## config.mk

```make
export PLATFORM = ihp-sg13g2
export DESIGN_NAME = glb_pe_stream_tx
export DESIGN_NICKNAME = d
export VERILOG_FILES = /design/src/rtl/glb_stream_pkg.sv /design/src/rtl/stream_skid_fifo.sv /design/src/rtl/glb_pe_stream_tx.sv
export SDC_FILE = /design/constraint.sdc
export NUM_CORES = 1
export LEC_CHECK = 0
export BUFFER_PORTS_ARGS = -buffer_cell sg13g2_buf_2
export CORE_MARGIN = 17
export CORE_UTILIZATION = 35
export CTS_BUF_LIST = sg13g2_buf_4 sg13g2_buf_8
export DETAILED_ROUTE_END_ITERATION = 16
export PLACE_DENSITY = 0.64
export REMOVE_ABC_BUFFERS = 1
export SETUP_SLACK_MARGIN = 0.02
export SLEW_MARGIN = 20
export SYNTH_ARGS = -nofsm -noshare
export SYNTH_HDL_FRONTEND = slang
export SYNTH_SLANG_ARGS = --single-unit
```

## constraint.sdc

```tcl
create_clock -name clk -period 4.85 [get_ports clk]
set_input_delay 0.2425 -clock clk [delete_from_list [all_inputs] [get_ports clk]]
set_output_delay 0.2425 -clock clk [all_outputs]
set_load 0.05 [all_outputs]
```

## src/rtl/glb_stream_pkg.sv

```systemverilog
// rtl/glb_stream_pkg.sv - shared types for the GLB-to-PE stream transmitter
// Contents: stream_sel encodings, transmitter FSM state type, skid FIFO entry layout.
package glb_stream_pkg;

  localparam int DATA_SIZE_DEF = 32;
  localparam int ADDR_BITS_DEF = 16;
  localparam int CNT_BITS_DEF  = 8;
  localparam int XID_BITS_DEF  = 4;
  localparam int YID_BITS_DEF  = 3;

  localparam logic [1:0] STREAM_IFMAP  = 2'd0;
  localparam logic [1:0] STREAM_FILTER = 2'd1;
  localparam logic [1:0] STREAM_IPSUM  = 2'd2;
  localparam logic [1:0] STREAM_RSVD   = 2'd3;

  typedef enum logic [1:0] {
    ST_IDLE  = 2'd0,
    ST_RUN   = 2'd1,
    ST_DRAIN = 2'd2,
    ST_DONE  = 2'd3
  } tx_state_e;

  typedef struct packed {
    logic [DATA_SIZE_DEF-1:0] data;
    logic [XID_BITS_DEF-1:0]  tag_x;
    logic [YID_BITS_DEF-1:0]  tag_y;
  } fifo_entry_t;

endpackage

```

## src/rtl/stream_skid_fifo.sv

```systemverilog
// rtl/stream_skid_fifo.sv - 2-entry skid FIFO between SRAM read return and the stream port
// Ports: clk, rst_n (async, active-low), flush (drops contents), push/push_data,
//        pop, head_data (oldest entry), full, empty, count (0..2).
module stream_skid_fifo #(
  parameter int WIDTH = 8
) (
  input  logic             clk,
  input  logic             rst_n,
  input  logic             flush,
  input  logic             push,
  input  logic [WIDTH-1:0] push_data,
  input  logic             pop,
  output logic [WIDTH-1:0] head_data,
  output logic             full,
  output logic             empty,
  output logic [1:0]       count
);

  logic [WIDTH-1:0] mem_q [2];
  logic [WIDTH-1:0] mem_d [2];
  logic             wr_ptr_q, wr_ptr_d;
  logic             rd_ptr_q, rd_ptr_d;
  logic [1:0]       count_q, count_d;

  // Push into a full FIFO is legal only together with a pop: the write lands
  // in the slot the pop vacates, because wr_ptr == rd_ptr when full.
  always_comb begin
    mem_d    = mem_q;
    wr_ptr_d = wr_ptr_q;
    rd_ptr_d = rd_ptr_q;
    count_d  = count_q;
    if (flush) begin
      wr_ptr_d = 1'b0;
      rd_ptr_d = 1'b0;
      count_d  = 2'd0;
    end else begin
      if (push) begin
        mem_d[wr_ptr_q] = push_data;
        wr_ptr_d        = ~wr_ptr_q;
      end
      if (pop) begin
        rd_ptr_d = ~rd_ptr_q;
      end
      count_d = count_q + {1'b0, push} - {1'b0, pop};
    end
  end

  always_ff @(posedge clk or negedge rst_n) begin
    if (!rst_n) begin
      mem_q[0] <= '0;
      mem_q[1] <= '0;
      wr_ptr_q <= 1'b0;
      rd_ptr_q <= 1'b0;
      count_q  <= 2'd0;
    end else begin
      mem_q[0] <= mem_d[0];
      mem_q[1] <= mem_d[1];
      wr_ptr_q <= wr_ptr_d;
      rd_ptr_q <= rd_ptr_d;
      count_q  <= count_d;
    end
  end

  assign head_data = mem_q[rd_ptr_q];
  assign count     = count_q;
  assign full      = (count_q == 2'd2);
  assign empty     = (count_q == 2'd0);

endmodule

```

## src/rtl/glb_pe_stream_tx.sv

```systemverilog
// rtl/glb_pe_stream_tx.sv - GLB block reader driving one tagged PE_array input stream per job
// Ports: clk, rst (async, active-low); job inputs start/abort/stream_sel/base_addr/num_rows/
//        num_cols/row_stride/tag_X_base/tag_Y_base; SRAM read port sram_ren/sram_addr/sram_rdata;
//        stream port GLB_{ifmap,filter,ipsum}_valid/ready, GLB_data_in, tag_X, tag_Y; status busy/done.
module glb_pe_stream_tx
  import glb_stream_pkg::*;
#(
  parameter int DATA_SIZE = DATA_SIZE_DEF,
  parameter int ADDR_BITS = ADDR_BITS_DEF,
  parameter int CNT_BITS  = CNT_BITS_DEF,
  parameter int XID_BITS  = XID_BITS_DEF,
  parameter int YID_BITS  = YID_BITS_DEF
) (
  input  logic                 clk,
  input  logic                 rst,
  input  logic                 start,
  input  logic                 abort,
  input  logic [1:0]           stream_sel,
  input  logic [ADDR_BITS-1:0] base_addr,
  input  logic [CNT_BITS-1:0]  num_rows,
  input  logic [CNT_BITS-1:0]  num_cols,
  input  logic [ADDR_BITS-1:0] row_stride,
  input  logic [XID_BITS-1:0]  tag_X_base,
  input  logic [YID_BITS-1:0]  tag_Y_base,
  output logic                 sram_ren,
  output logic [ADDR_BITS-1:0] sram_addr,
  input  logic [DATA_SIZE-1:0] sram_rdata,
  output logic                 GLB_ifmap_valid,
  input  logic                 GLB_ifmap_ready,
  output logic                 GLB_filter_valid,
  input  logic                 GLB_filter_ready,
  output logic                 GLB_ipsum_valid,
  input  logic                 GLB_ipsum_ready,
  output logic [DATA_SIZE-1:0] GLB_data_in,
  output logic [XID_BITS-1:0]  tag_X,
  output logic [YID_BITS-1:0]  tag_Y,
  output logic                 busy,
  output logic                 done
);

  tx_state_e            state_q, state_d;
  logic [1:0]           sel_q, sel_d;
  logic [CNT_BITS-1:0]  rows_q, rows_d, cols_q, cols_d;
  logic [CNT_BITS-1:0]  row_q, row_d, col_q, col_d;
  logic [ADDR_BITS-1:0] stride_q, stride_d, row_addr_q, row_addr_d;
  logic [XID_BITS-1:0]  tag_x_base_q, tag_x_base_d, pend_x_q, pend_x_d;
  logic [YID_BITS-1:0]  tag_y_base_q, tag_y_base_d, pend_y_q, pend_y_d;
  logic                 inflight_q, inflight_d;

  logic        fifo_push, fifo_pop, fifo_flush, fifo_full, fifo_empty;
  logic [1:0]  fifo_count;
  fifo_entry_t push_entry, head_entry;
  logic        ready_sel, out_valid, saturated, issue, last_rd;

  stream_skid_fifo #(
    .WIDTH($bits(fifo_entry_t))
  ) u_fifo (
    .clk       (clk),
    .rst_n     (rst),
    .flush     (fifo_flush),
    .push      (fifo_push),
    .push_data (push_entry),
    .pop       (fifo_pop),
    .head_data (head_entry),
    .full      (fifo_full),
    .empty     (fifo_empty),
    .count     (fifo_count)
  );

  always_comb begin
    case (sel_q)
      STREAM_IFMAP:  ready_sel = GLB_ifmap_ready;
      STREAM_FILTER: ready_sel = GLB_filter_ready;
      STREAM_IPSUM:  ready_sel = GLB_ipsum_ready;
      default:       ready_sel = 1'b0;
    endcase
    out_valid = !fifo_empty;
    fifo_pop  = out_valid && ready_sel;
    // Buffered words plus the read in flight may not exceed the two FIFO slots;
    // a pop this cycle frees a slot, which is what keeps full-ready at 1 word/cycle.
    saturated = fifo_full || ((fifo_count == 2'd1) && inflight_q);
    issue     = (state_q == ST_RUN) && !abort && (!saturated || fifo_pop);
    last_rd   = (row_q == rows_q - CNT_BITS'(1)) && (col_q == cols_q - CNT_BITS'(1));
    fifo_flush = abort && ((state_q == ST_RUN) || (state_q == ST_DRAIN));
    // SRAM data returns one cycle after issue, paired with the tags captured then.
    fifo_push        = inflight_q;
    push_entry.data  = sram_rdata;
    push_entry.tag_x = pend_x_q;
    push_entry.tag_y = pend_y_q;
  end

  always_comb begin
    state_d      = state_q;
    sel_d        = sel_q;
    rows_d       = rows_q;
    cols_d       = cols_q;
    row_d        = row_q;
    col_d        = col_q;
    stride_d     = stride_q;
    row_addr_d   = row_addr_q;
    tag_x_base_d = tag_x_base_q;
    tag_y_base_d = tag_y_base_q;
    inflight_d   = issue;
    pend_x_d     = issue ? tag_x_base_q + col_q[XID_BITS-1:0] : pend_x_q;
    pend_y_d     = issue ? tag_y_base_q + row_q[YID_BITS-1:0] : pend_y_q;
    case (state_q)
      ST_IDLE: begin
        if (start && !abort) begin
          sel_d        = stream_sel;
          rows_d       = num_rows;
          cols_d       = num_cols;
          stride_d     = row_stride;
          tag_x_base_d = tag_X_base;
          tag_y_base_d = tag_Y_base;
          row_d        = '0;
          col_d        = '0;
          row_addr_d   = base_addr;
          if ((num_rows == '0) || (num_cols == '0) || (stream_sel == STREAM_RSVD)) begin
            state_d = ST_DONE;
          end else begin
            state_d = ST_RUN;
          end
        end
      end
      ST_RUN: begin
        if (abort) begin
          state_d = ST_IDLE;
        end else if (issue) begin
          if (last_rd) begin
            state_d = ST_DRAIN;
          end else if (col_q == cols_q - CNT_BITS'(1)) begin
            col_d      = '0;
            row_d      = row_q + CNT_BITS'(1);
            row_addr_d = row_addr_q + stride_q;
          end else begin
            col_d = col_q + CNT_BITS'(1);
          end
        end
      end
      ST_DRAIN: begin
        if (abort) begin
          state_d = ST_IDLE;
        end else if (fifo_pop && (fifo_count == 2'd1) && !inflight_q) begin
          state_d = ST_DONE;
        end
      end
      default: state_d = ST_IDLE;
    endcase
  end

  always_ff @(posedge clk or negedge rst) begin
    if (!rst) begin
      state_q      <= ST_IDLE;
      sel_q        <= STREAM_IFMAP;
      rows_q       <= '0;
      cols_q       <= '0;
      row_q        <= '0;
      col_q        <= '0;
      stride_q     <= '0;
      row_addr_q   <= '0;
      tag_x_base_q <= '0;
      tag_y_base_q <= '0;
      pend_x_q     <= '0;
      pend_y_q     <= '0;
      inflight_q   <= 1'b0;
    end else begin
      state_q      <= state_d;
      sel_q        <= sel_d;
      rows_q       <= rows_d;
      cols_q       <= cols_d;
      row_q        <= row_d;
      col_q        <= col_d;
      stride_q     <= stride_d;
      row_addr_q   <= row_addr_d;
      tag_x_base_q <= tag_x_base_d;
      tag_y_base_q <= tag_y_base_d;
      pend_x_q     <= pend_x_d;
      pend_y_q     <= pend_y_d;
      inflight_q   <= inflight_d;
    end
  end

  assign sram_ren         = issue;
  assign sram_addr        = issue ? row_addr_q + ADDR_BITS'(col_q) : '0;
  assign GLB_ifmap_valid  = out_valid && (sel_q == STREAM_IFMAP);
  assign GLB_filter_valid = out_valid && (sel_q == STREAM_FILTER);
  assign GLB_ipsum_valid  = out_valid && (sel_q == STREAM_IPSUM);
  assign GLB_data_in      = head_entry.data;
  assign tag_X            = head_entry.tag_x;
  assign tag_Y            = head_entry.tag_y;
  assign busy             = (state_q != ST_IDLE);
  assign done             = (state_q == ST_DONE);

endmodule

```

## Yosys cells after proc, flatten, opt, wreduce, memory -nomap -nowiden

Cells that the tools add are included.

| operators by class | value |
|---|---|
| $add $sub $neg | 10 |
| magnitude comparators | 3 |
| equality and inequality tests | 18 |
| muxes and demuxes | 38 |
| bitwise gates (word level) | 5 |
| reductions and logical operators | 36 |

Operator list:

| operator | number |
|---|---|
| $mux 39 | 4 |
| $mux 16 | 6 |
| $bwmux 78 | 1 |
| $mux 8 | 9 |
| $demux 39 s1 | 1 |
| $pmux 16 s2 | 1 |
| $pmux 8 s2 | 2 |
| $add 16x16->16 | 1 |
| $add 16x8->16 | 1 |
| $add 8x1->8 const B | 2 |
| $eq 8x8->1 | 2 |
| $logic_not 8->1 | 2 |
| $mux 2 | 8 |
| $sub 8x1->8 const B | 2 |
| $logic_and 1x1->1 | 13 |
| $eq 2x2->1 const B | 5 |
| $ne 2x2->1 const B | 5 |
| $reduce_bool 2->1 | 4 |
| $eq 2x1->1 const B | 3 |
| $logic_not 2->1 | 3 |
| $ne 3x3->1 const B | 2 |
| $pmux 2 s3 | 1 |
| $reduce_and 6->1 | 1 |
| $logic_or 1x1->1 | 5 |
| 15 further kinds | 26 |

| word-level totals | value |
|---|---|
| flip-flop bits (word level) | 165 |
| bits of input ports | 96 |
| output and inout bits | 61 |
| word-level logic and storage cells | 128 |

## Depth between registers and ports, before layout

Gate-level depths: netlist of run 1.

| logic depth | value |
|---|---|
| word-level depth | 9 |
| depth in mapped cells | 14 |
| depth with buffers taken out | 11 |

## Modules after synthesis

From an unflattened synthesis of run 1, not the netlist that was laid out.

| unflattened totals | value |
|---|---|
| cell total of the unflattened synthesis | 868 |
| area, all modules | 16410.6 um2 |

Modules (own cells, without submodules):

| module | times used | cells each | area each (um2) | sequential area each (um2) |
|---|---|---|---|---|
| glb_pe_stream_tx | 1 | 637 | 9907.9 | 4066.1 |
| stream_skid_fifo | 1 | 231 | 6502.8 | 4017.1 |

## Worst setup path after synthesis of run 1

OpenSTA, ideal clock, no wires.

| timing path | value |
|---|---|
| path type | register to output |
| from | register row_addr_q[0] |
| to | output sram_addr[15] |
| arrival | 1876 ps |
| data required time | 4608 ps |
| path slack | 2732 ps |
| stages on the path, launching flop included | 12 |
| buffers on the path | 1 |
| cell sequence | dfrbpq_1 -> buf_4 -> a21o_1 -> a221oi_1 -> o21ai_1 -> a221oi_1 -> o21ai_1 -> nand4_1 -> nor3_2 -> nand4_1 -> xor2_1 -> nor2_1 |

| between the ends | value |
|---|---|
| longest elaborated chain between the ends | 2 |

RTL lines:

| item | line | RTL |
|---|---|---|
| start: declaration | glb_pe_stream_tx.sv:45 | `logic [ADDR_BITS-1:0] stride_q, stride_d, row_addr_q, row_addr_d;` |
| start signal: assignment | glb_pe_stream_tx.sv:174 | `row_addr_q <= row_addr_d;` |
| $add 16x8->16 | glb_pe_stream_tx.sv:184 | `assign sram_addr = issue ? row_addr_q + ADDR_BITS'(col_q) : '0;` |
| $mux 16 | glb_pe_stream_tx.sv:184 |  |
| end: declaration | glb_pe_stream_tx.sv:26 | `output logic [ADDR_BITS-1:0] sram_addr,` |

No other way between the ends.

## Worst setup path in the final report of run 1

| timing path | value |
|---|---|
| from | register col_q[0] |
| to | output sram_addr[15] |

| between the ends | value |
|---|---|
| longest elaborated chain between the ends | 2 |

RTL lines:

| item | line | RTL |
|---|---|---|
| start: declaration | glb_pe_stream_tx.sv:44 | `logic [CNT_BITS-1:0] row_q, row_d, col_q, col_d;` |
| start signal: assignment | glb_pe_stream_tx.sv:172 | `col_q <= col_d;` |
| $add 16x8->16 | glb_pe_stream_tx.sv:184 |  |
| $mux 16 | glb_pe_stream_tx.sv:184 |  |

No other way between the ends.

==> results.sh, run 1 <==
export IMPL_maxCapViolCount=0
export IMPL_yosysSeqAreaShare_pct=49.4
export IMPL_tap_cells=0
export IMPL_synth_seq_cells=165
export IMPL_status="finished with violations"
export IMPL_syn_area_per_cell_sq_um=18.2
export IMPL_setup_violations_final=0
export IMPL_antenna_found_initial=0
export IMPL_cts_hold_fix_buffers=0
export IMPL_crit_fanout=7
export IMPL_swShare_pct=29.6
export IMPL_max_vdd_ir_drop_mv=11.2
export IMPL_final_layout_size_suffix_gt1_share_pct=19.0
export IMPL_worst_pin_slew_ns=0.749
export IMPL_synth_commonest_cells="dfrbpq_1 (165), mux2_1 (152), o21ai_1 (83)"
export IMPL_reg2reg_depth=12
export IMPL_ant_nets=0
export IMPL_final_max_slew_violation_count=0
export IMPL_syn_area_sq_um=16400
export IMPL_critPathKind="flip-flop to primary output"
export IMPL_gp_congestion=0.503
export IMPL_comb_power_share_pct=31.4
export IMPL_drv_fanout=1
export IMPL_slew_headroom_pct=70.1
export IMPL_synth_most_common_cell="dfrbpq_1"
export IMPL_grt_usage_pct=6.86
export IMPL_p_leak_nw=1790
export IMPL_ios=157
export IMPL_synthCells=898
export IMPL_cts_buffers=49
export IMPL_yosysTopAreaCellShare_pct=49.4
export IMPL_vias_per_cell=6.13
export IMPL_p_seq_share_pct=48.9
export IMPL_drc=0
export IMPL_vias=6790
export IMPL_die_area_sq_um=62700
export IMPL_path_clk_slew_ns=0.03
export IMPL_skew_ns=0.0102
export IMPL_reg2reg_from="cols_q[0]$_DFFE_PN0P_"
export IMPL_worst_path_largest_cell_delay_ns=0.35
export IMPL_nNetsFinal=1201
export IMPL_synth_top_area_cell="dfrbpq_1"
export IMPL_cp_num_buf_inv=2
export IMPL_fin_crit_sh_pct=57.3
export IMPL_start_util_pct=35.8
export IMPL_yosys_warnings=1
export IMPL_intPower_mw=4.15
export IMPL_worst_setup_path_start_kind="flip-flop"
export IMPL_cts_resized_gates=0
export IMPL_reg2reg_slack_ns=2.46
export IMPL_hold_start="row_stride[8]"
export IMPL_drt_initial_drc_count=313
export IMPL_r2r_end="row_addr_q[13]$_DFFE_PN0P_"
export IMPL_wire_per_inst_um=29.5
export IMPL_min_path_cells=3
export IMPL_grt_max_degree=17
export IMPL_rsz0062_at_grt="false"
export IMPL_arrival_ns=2.54
export IMPL_violations="max-fanout violations"
export IMPL_power_switching_mw=1.75
export IMPL_overflow=0
export IMPL_grt_pass1_vias=7200
export IMPL_ys_flop_type="dfrbpq_1"
export IMPL_max_freq_mhz=360
export IMPL_clock_path_buffers=3
export IMPL_finalHoldViolations=0
export IMPL_area_growth_pct=15.1
export IMPL_wl_mm=32.7
export IMPL_core_area_sq_um=45700
export IMPL_hp_class="input pin to flip-flop"
export IMPL_fp_dieH_um=250
export IMPL_dp_hpwl_mm=25.8
export IMPL_root_buffer="buf_8"
export IMPL_cp_required_ns=4.61
export IMPL_holdPathEnd="stride_q[8]$_DFFE_PN0P_"
export IMPL_path_cells="buf_1 > a21o_1 > a221oi_1 > o21ai_1 > a221oi_1 > o21ai_1 > nand4_1 > nor3_2 > nand4_1 > xor2_1 > nor2_1 > buf_2"
export IMPL_io_buffers=156
export IMPL_min_period_ns=2.78
export IMPL_p_clk_share_pct=19.7
export IMPL_grt_pass1_wl_mm=50.1
export IMPL_critPathTopFamily="simple AND/OR/NAND/NOR gates"
export IMPL_synth_area_leaders="dfrbpq_1 (49%), mux2_1 (17%), o21ai_1 (4.6%), xnor2_1 (3.6%), nor2_1 (3.2%)"
export IMPL_fin_cells=1108
export IMPL_fin_setup_tns_ns=0
export IMPL_end_kind="primary output"
export IMPL_postCtsSetupBuffers=0
export IMPL_worstSkewPairLatency_ns=0.30
export IMPL_post_place_cells=1054
export IMPL_cts_htree_levels=5
export IMPL_first_pass_iters=4
export IMPL_cts_tree="done"
export IMPL_n_antenna_cell=0
export IMPL_die_w_um=250
export IMPL_clock_sinks=165
export IMPL_synth_cell_type_count=33
export IMPL_rows=56
export IMPL_critPathSlowestCell="nand4_1"
export IMPL_p_per_area_nw_per_um2=313
-- final cells by class --
class | count | area [sq um]
sequential | 165 | 8080
fill | 2796 | 26900
clock inverter | 5 | 27.2
multi-input combinational | 623 | 7430
clock buffer | 49 | 1160
inverter | 37 | 205
timing repair buffer | 229 | 1950
-- routing by layer --
metal | wire, um | share of wire (%) | GRT usage, % | up-vias
Metal5 | 0 | 0 | 0 | -
Metal4 | 617 | 1.9 | 0 | 0
Metal3 | 15200 | 47 | 11.4 | 82
Metal2 | 16900 | 52 | 16.5 | 3074
Metal1 | - | - | - | 3634
-- worst reg2reg max path: cells and delay by family (launching register included) --
kind                   cells  stage delay (ns)
flip-flops                 1             0.25
XOR/XNOR                   1             0.16
AO/OA/AOI/OAI              6             0.93
buffers and inverters      3             0.46
AND/OR/NAND/NOR            2             0.47
-- stage by stage --
stage | utilization, % | power (mW) | area (sq um) | setup slack, ns | hold WS, ns
3_3_place_gp | 38.6 | 4.73 | 17700 | 2.45 | 0.284
6_report | 41.2 | 5.89 | 18800 | 2.07 | 0.0984
3_5_place_dp | 38.6 | 4.75 | 17700 | 2.37 | 0.291
5_1_grt | 41.2 | 6.19 | 18800 | 1.79 | 0.0675
2_1_floorplan | - | 4.25 | 15700 | 1.19 | 0.272
4_1_cts | 41.2 | 5.92 | 18800 | 2.03 | 0.0743
-- power groups by stage --
stage	combinational [mW]	clock, mW	sequential, mW
2_1_floorplan	1.41	0	2.84
3_3_place_gp	1.84	0	2.89
3_5_place_dp	1.85	0	2.90
4_1_cts	1.86	1.17	2.89
5_1_grt	2.01	1.23	2.94
6_report	1.85	1.16	2.88
-- placed cells by master (no fill, tap or decap), drive strengths merged --
master / synthesis / layout
buf: 73 / 278
dfrbpq: 165 / 165
mux2: 152 / 152
o21ai: 83 / 83
nor2: 72 / 72
nand2: 55 / 55
inv: 37 / 42
xnor2: 41 / 41
a21oi: 34 / 34
xor2: 30 / 30
nor3: 24 / 24
and2: 17 / 17
nor2b: 16 / 16
nand3: 13 / 13
a22oi: 13 / 13
nor4: 10 / 10
or2: 9 / 9
and3: 9 / 9
a221oi: 9 / 9
nand4: 9 / 9
a21o: 8 / 8
nand3b: 7 / 7
or3: 6 / 6
nand2b: 5 / 5
and4: 1 / 1
-- how the worst max path moves through the flow --
| stage | from | endpoint | slack [ns] | cells past startpoint |
|---|---|---|---|---|
| 6_report | col_q[0]$_DFFE_PN0P_ | sram_addr[15] | 2.07 | 12 |
| 5_1_grt | col_q[0]$_DFFE_PN0P_ | sram_addr[15] | 1.79 | 12 |
| 3_5_place_dp | col_q[0]$_DFFE_PN0P_ | sram_addr[15] | 2.37 | 12 |
| 3_3_place_gp | col_q[0]$_DFFE_PN0P_ | sram_addr[15] | 2.45 | 12 |
| 2_1_floorplan | state_q[1]$_DFFE_PN0P_ | row_addr_q[14]$_DFFE_PN0P_ | 1.19 | 4 |
| 4_1_cts | col_q[0]$_DFFE_PN0P_ | sram_addr[15] | 2.03 | 12 |
-- registers in the layout, indices dropped and copies added (netlist names), 2 cells and up --
name / flops
u_fifo.mem_q: 78
rows_q: 8
pend_x_q: 4
stride_q: 16
tag_x_base_q: 4
state_q: 2
cols_q: 8
tag_y_base_q: 3
row_q: 8
u_fifo.count: 2
pend_y_q: 3
col_q: 8
row_addr_q: 16
sel_q: 2
-- logic make-up after synthesis --
group	synth area share, %
DFF	49.4
muxes	16.8
and+or+nand+nor	13.4
buffers and inverters	5.27
xor gates and xnor gates	6.29
AOI/OAI and AO/OA	8.79
Note: power is estimated with default switching activity, not from simulation.
==> inputs of run 2 (changes only) <==
- clock period: 4.85 -> 2.8 ns (I/O delays scaled with it)
==> results.sh, run 2 (synthesis results as in run 1) <==
export IMPL_first_pass_iters=4
export IMPL_die_area_sq_um=62700
export IMPL_ant_nets=0
export IMPL_final_layout_size_suffix_gt1_share_pct=18.7
export IMPL_cts_htree_levels=5
export IMPL_final_cell_mix="dfrbpq_1 (165), buf_2 (159), mux2_1 (152)"
export IMPL_post_place_cells=1058
export IMPL_setup_violations_final=0
export IMPL_end_kind="primary output"
export IMPL_cts_resized_gates=0
export IMPL_fin_crit_sh_pct=85.5
export IMPL_arrival_ns=2.25
export IMPL_fp_dieH_um=250
export IMPL_vias_per_cell=6.02
export IMPL_worst_pin_slew_ns=0.585
export IMPL_finalHoldViolations=0
export IMPL_p_leak_nw=1770
export IMPL_critPathKind="flip-flop to primary output"
export IMPL_final_common_cell="dfrbpq_1"
export IMPL_dp_hpwl_mm=25.6
export IMPL_fin_ws_ns=0.407
export IMPL_max_vdd_ir_drop_mv=4.85
export IMPL_cts_buffers=49
export IMPL_status="finished with violations"
export IMPL_fin_setup_tns_ns=0
export IMPL_die_w_um=250
export IMPL_worst_setup_path_start_kind="flip-flop"
export IMPL_largest_register="u_fifo.mem_q"
export IMPL_reg_top3="u_fifo.mem_q (78), row_addr_q (16), stride_q (16)"
export IMPL_hp_class="input pin to flip-flop"
export IMPL_reg2reg_from="cols_q[1]$_DFFE_PN0P_"
export IMPL_drc=0
export IMPL_tap_cells=0
export IMPL_drv_fanout=1
export IMPL_cts_tree="done"
export IMPL_io_buffers=156
export IMPL_slew_headroom_pct=76.7
export IMPL_clock_sinks=165
export IMPL_start_util_pct=35.8
export IMPL_p_per_area_nw_per_um2=527
export IMPL_fillers=2746
export IMPL_largest_register_ffs=78
export IMPL_final_max_slew_violation_count=0
export IMPL_hold_start="num_cols[4]"
export IMPL_reg2reg_depth=12
export IMPL_grt_usage_pct=6.80
export IMPL_wl_mm=32.7
export IMPL_worstSkewPairLatency_ns=0.31
export IMPL_reg2reg_slack_ns=0.48
export IMPL_wire_per_inst_um=28.6
export IMPL_cp_required_ns=2.66
export IMPL_drt_initial_drc_count=301
export IMPL_path_clk_slew_ns=0.03
export IMPL_skew_ns=0.0121
export IMPL_core_area_sq_um=45700
export IMPL_grt_pass1_wl_mm=49.8
export IMPL_grt_pass1_vias=7387
export IMPL_ios=157
export IMPL_gp_congestion=0.503
export IMPL_place_ws_ns=0.503
export IMPL_max_freq_mhz=418
export IMPL_crit_fanout=7
export IMPL_area_growth_pct=18.2
export IMPL_metal4_length_um=381
export IMPL_metal2Wirelength_mm=16.9
export IMPL_postLayoutCoreUtil_pct=42.3
export IMPL_rows=56
export IMPL_root_buffer="buf_8"
export IMPL_min_period_ns=2.39
export IMPL_antenna_found_initial=0
export IMPL_r2r_end="row_addr_q[1]$_DFFE_PN0P_"
export IMPL_metal3_length_mm=15.4
export IMPL_n_antenna_cell=0
export IMPL_vias=6876
export IMPL_violations="max-fanout violations"
export IMPL_clock_path_buffers=3
export IMPL_overflow=0
export IMPL_worstSetupStartpoint="row_addr_q[0]$_DFFE_PN0P_"
export IMPL_grt_max_degree=17
export IMPL_nNetsFinal=1235
export IMPL_rsz0062_at_grt="false"
export IMPL_maxCapViolCount=0
export IMPL_critPathCapture="sram_addr[15]"
export IMPL_fin_cells=1142
[run 2: changes by cell type in the layout (fill, tap and decap cells not counted)]
cell,before,now
buf_2,157,159
dlygate4sd3_1,0,28
buf_1,72,76
[run 2: what timing repair did]
action | in CTS | in global routing
setup buffers | 0 | 2
endpoints found under the hold margin | 14 | 19
hold buffers | 14 | 14
endpoints found under the setup margin | 0 | 1
[run 2: report_power, final]
| group | switching (mW) | total (mW) | internal (mW) |
|---|---|---|---|
| Combinational | 1.80 | 3.22 | 1.42 |
| Sequential | 0.504 | 5.00 | 4.50 |
| Clock | 0.699 | 1.99 | 1.28 |
| Total | 3.00 | 10.2 | 7.20 |
[run 2: layout make-up]
type                            instances  area (sq um)  area share (%)
Sequential cell                       165          8080            41.8
Multi-Input combinational cell        623          7430            38.4
Timing Repair Buffer                  263          2450            12.7
Clock buffer                           49          1160            5.97
Inverter                               37           205            1.06
Clock inverter                          5          27.2           0.141
[run 2: through the flow]
step / hold slack, ns / power, mW / cell area, sq um
global placement: 0.283 / 8.18 / 17700
floorplan: 0.201 / 7.35 / 15700
detailed placement: 0.287 / 8.23 / 17700
global route: 0.000182 / 10.7 / 19400
finish: 0.0236 / 10.2 / 19400
CTS: 0.00103 / 10.3 / 19100
[run 2: worst max-delay path, cell delays in order, from the launching register on]
cell	delay [ns]
dfrbpq_1	0.21
buf_1	0.15
and3_1	0.16
a221oi_1	0.07
o21ai_1	0.15
a221oi_1	0.14
o21ai_1	0.16
nand4_1	0.11
buf_2	0.12
nor3_2	0.17
nand4_1	0.17
xor2_1	0.13
nor2_1	0.07
buf_2	0.16
[run 2: routing by layer]
layer / track usage (%) / vias up / part of all wire (%)
Metal5: 0 / - / 0
Metal4: 0 / 0 / 1.2
Metal3: 11.8 / 49 / 47
Metal2: 15.8 / 3118 / 52
Metal1: - / 3709 / -
[run 2: worst min path at each step]
| stage | depth (start not counted) | to | slack [ns] |
|---|---|---|---|
| after floorplan | 1 | state_q[1]$_DFFE_PN0P_ | 0.20 |
| after CTS | 2 | stride_q[7]$_DFFE_PN0P_ | 0.001 |
| after global placement | 2 | pend_x_q[1]$_DFFE_PN0P_ | 0.28 |
| final | 3 | cols_q[4]$_DFFE_PN0P_ | 0.02 |
| after detailed placement | 2 | pend_x_q[2]$_DFFE_PN0P_ | 0.29 |
| after global routing | 2 | u_fifo.mem_q[34]$_DFFE_PN0P_ | 0.0002 |
==> inputs of run 3 (changes only) <==
- ABC_AREA: default -> 1
==> results.sh, run 3 <==
export IMPL_path_clk_slew_ns=0.03
export IMPL_overflow=0
export IMPL_vias=6990
export IMPL_cts_htree_levels=5
export IMPL_min_path_cells=3
export IMPL_fin_setup_tns_ns=0
export IMPL_swShare_pct=31.0
export IMPL_first_pass_iters=4
export IMPL_arrival_ns=2.32
export IMPL_final_cell_mix="nand2_1 (183), dfrbpq_1 (165), buf_2 (156)"
export IMPL_rsz0062_at_grt="false"
export IMPL_nNetsFinal=1339
export IMPL_grt_pass1_wl_mm=46.6
export IMPL_cts_resized_gates=0
export IMPL_gp_congestion=0.522
export IMPL_final_layout_size_suffix_gt1_share_pct=18.3
export IMPL_synth_compound_gate_area_share_pct=9.81
export IMPL_max_vdd_ir_drop_mv=17.0
export IMPL_status="finished with violations"
export IMPL_worstSkewPairLatency_ns=0.31
export IMPL_hp_class="input pin to flip-flop"
export IMPL_setup_violations_final=0
export IMPL_io_buffers=156
export IMPL_violations="max-fanout violations"
export IMPL_synth_commonest_cells="nand2_1 (183), dfrbpq_1 (165), o21ai_1 (112)"
export IMPL_fin_ws_ns=0.337
export IMPL_clock_path_buffers=3
export IMPL_fin_crit_sh_pct=88.0
export IMPL_synth_most_common_cell="nand2_1"
export IMPL_maxCapViolCount=0
export IMPL_p_per_area_nw_per_um2=565
export IMPL_synth_cell_type_count=32
export IMPL_area_growth_pct=18.1
export IMPL_reg_top3="u_fifo.mem_q (78), row_addr_q (16), stride_q (16)"
export IMPL_synthCells=993
export IMPL_clock_sinks=165
export IMPL_rows=55
export IMPL_worst_pin_slew_ns=0.377
export IMPL_dp_hpwl_mm=24.0
export IMPL_synth_area_leaders="dfrbpq_1 (51%), nand2_1 (8.4%), mux2_1 (7.7%), o21ai_1 (6.4%), inv_1 (3.8%)"
export IMPL_largest_register_ffs=78
export IMPL_final_max_slew_violation_count=0
export IMPL_antenna_found_initial=0
export IMPL_synthMuxAreaShare_pct=7.66
export IMPL_slew_headroom_pct=85.0
export IMPL_yosysTopAreaCellShare_pct=50.9
export IMPL_hold_start="sram_rdata[4]"
export IMPL_reg2reg_depth=16
export IMPL_final_common_cell="nand2_1"
export IMPL_drt_initial_drc_count=239
export IMPL_p_seq_share_pct=47.8
export IMPL_critPathKind="flip-flop to primary output"
export IMPL_fp_dieH_um=247
export IMPL_crit_fanout=8
export IMPL_synth_xor_area_share_pct=4.94
export IMPL_skew_ns=0.00975
export IMPL_die_w_um=247
export IMPL_synth_top_area_cell="dfrbpq_1"
export IMPL_yosys_warnings=1
export IMPL_grt_usage_pct=6.51
export IMPL_root_buffer="buf_8"
export IMPL_ios=157
export IMPL_start_util_pct=35.9
export IMPL_tap_cells=0
export IMPL_end_kind="primary output"
export IMPL_max_freq_mhz=406
export IMPL_cp_required_ns=2.66
export IMPL_worst_setup_path_start_kind="flip-flop"
export IMPL_syn_area_sq_um=15900
export IMPL_cts_buffers=49
export IMPL_r2r_end="row_addr_q[9]$_DFFE_PN0P_"
export IMPL_reg2reg_slack_ns=0.68
export IMPL_syn_area_per_cell_sq_um=16.0
export IMPL_synth_seq_cells=165
export IMPL_holdPathEnd="u_fifo.mem_q[50]$_DFFE_PN0P_"
export IMPL_grt_max_degree=17
export IMPL_yosys_area_share_simple_pct=19.4
export IMPL_core_area_sq_um=44200
export IMPL_synth_comb_area_leader="simple AND/OR/NAND/NOR gates"
export IMPL_drc=0
export IMPL_finalHoldViolations=0
export IMPL_drv_fanout=1
export IMPL_grt_pass1_vias=7310
export IMPL_largest_register="u_fifo.mem_q"
export IMPL_yosysSeqAreaShare_pct=50.9
export IMPL_wl_mm=30.4
export IMPL_cts_tree="done"
export IMPL_ys_flop_type="dfrbpq_1"
export IMPL_p_leak_nw=1700
export IMPL_intPower_mw=7.31
export IMPL_min_period_ns=2.46
export IMPL_n_antenna_cell=0
export IMPL_vias_per_cell=5.61
export IMPL_ant_nets=0
export IMPL_wire_per_inst_um=24.4
export IMPL_power_switching_mw=3.29
export IMPL_die_area_sq_um=61000
export IMPL_p_clk_share_pct=18.7
export IMPL_place_ws_ns=0.653
export IMPL_comb_power_share_pct=33.5
export IMPL_reg2reg_from="rows_q[1]$_DFFE_PN0P_"
run 3: metal layers:
layer   GRT usage (%)  up-vias  routed length, um
Metal1              -     3855                  -
Metal2           14.7     3072              15300
Metal3           11.6       63              14800
Metal4              0        0                303
Metal5              0        -                  0
run 3: area by class of cell:
cell class / count / area [sq um]
clock buffer: 49 / 1160
clock inverter: 5 / 27.2
fill: 2717 / 25400
inverter: 112 / 615
multi-input combinational: 667 / 6640
sequential: 165 / 8080
timing repair buffer: 248 / 2240
run 3: logic make-up after synthesis:
| group | Yosys count |
|---|---|
| AND/OR/NAND/NOR | 379 |
| AO/OA/AOI/OAI | 167 |
| flip-flops | 165 |
| buffers and inverters | 161 |
| multiplexers | 67 |
| XOR/XNOR | 54 |
run 3: worst max path at each step:
| stage | start | to | cells past startpoint |
|---|---|---|---|
| 5_1_grt | col_q[1]$_DFFE_PN0P_ | sram_addr[14] | 18 |
| 4_1_cts | col_q[1]$_DFFE_PN0P_ | sram_addr[14] | 18 |
| 3_5_place_dp | col_q[1]$_DFFE_PN0P_ | sram_addr[14] | 18 |
| 6_report | col_q[1]$_DFFE_PN0P_ | sram_addr[14] | 18 |
| 3_3_place_gp | col_q[1]$_DFFE_PN0P_ | sram_addr[14] | 18 |
| 2_1_floorplan | state_q[1]$_DFFE_PN0P_ | row_q[6]$_DFFE_PN0P_ | 10 |
run 3: what timing repair did:
action | CTS | global route
setup buffers | 0 | 0
hold buffers | 9 | 8
endpoints found under the setup margin | 0 | 0
hold endpoints to repair | 9 | 9
run 3: worst max-delay path, cell delays in order (launching register included):
cell and delay [ns]:
dfrbpq_1 0.28, xor2_1 0.20, nand2_2 0.07, o21ai_1 0.07, nand2_2 0.09, nand3_1 0.06, nand3_1 0.12, nand2_2 0.05
nand2_2 0.06, a21oi_2 0.08, nand2_2 0.07, nand2_2 0.05, nand4_1 0.22, nor3_2 0.18, nand2_2 0.08, inv_1 0.06
nor2_1 0.04, nor3_2 0.07, buf_2 0.17
run 3: metrics by stage:
step                cells  power (mW)  util, %  hold slack, ns  area, sq um
detailed placement   1175        8.63     39.1           0.281        17300
finish               1246        10.6     42.4          0.0277        18800
global placement     1175        8.56     39.1           0.277        17300
floorplan             944        7.69        -           0.237        15300
global route         1246        11.2     42.4         0.00112        18800
CTS                  1238        10.7     42.1       0.0000298        18600
run 3: power groups by stage:
stage          logic (mW)  registers, mW  clock network [mW]
6_report             3.55           5.07                1.99
2_1_floorplan        2.71           4.98                   0
3_5_place_dp         3.53           5.10                   0
5_1_grt              3.90           5.16                2.13
3_3_place_gp         3.48           5.08                   0
4_1_cts              3.56           5.08                2.02
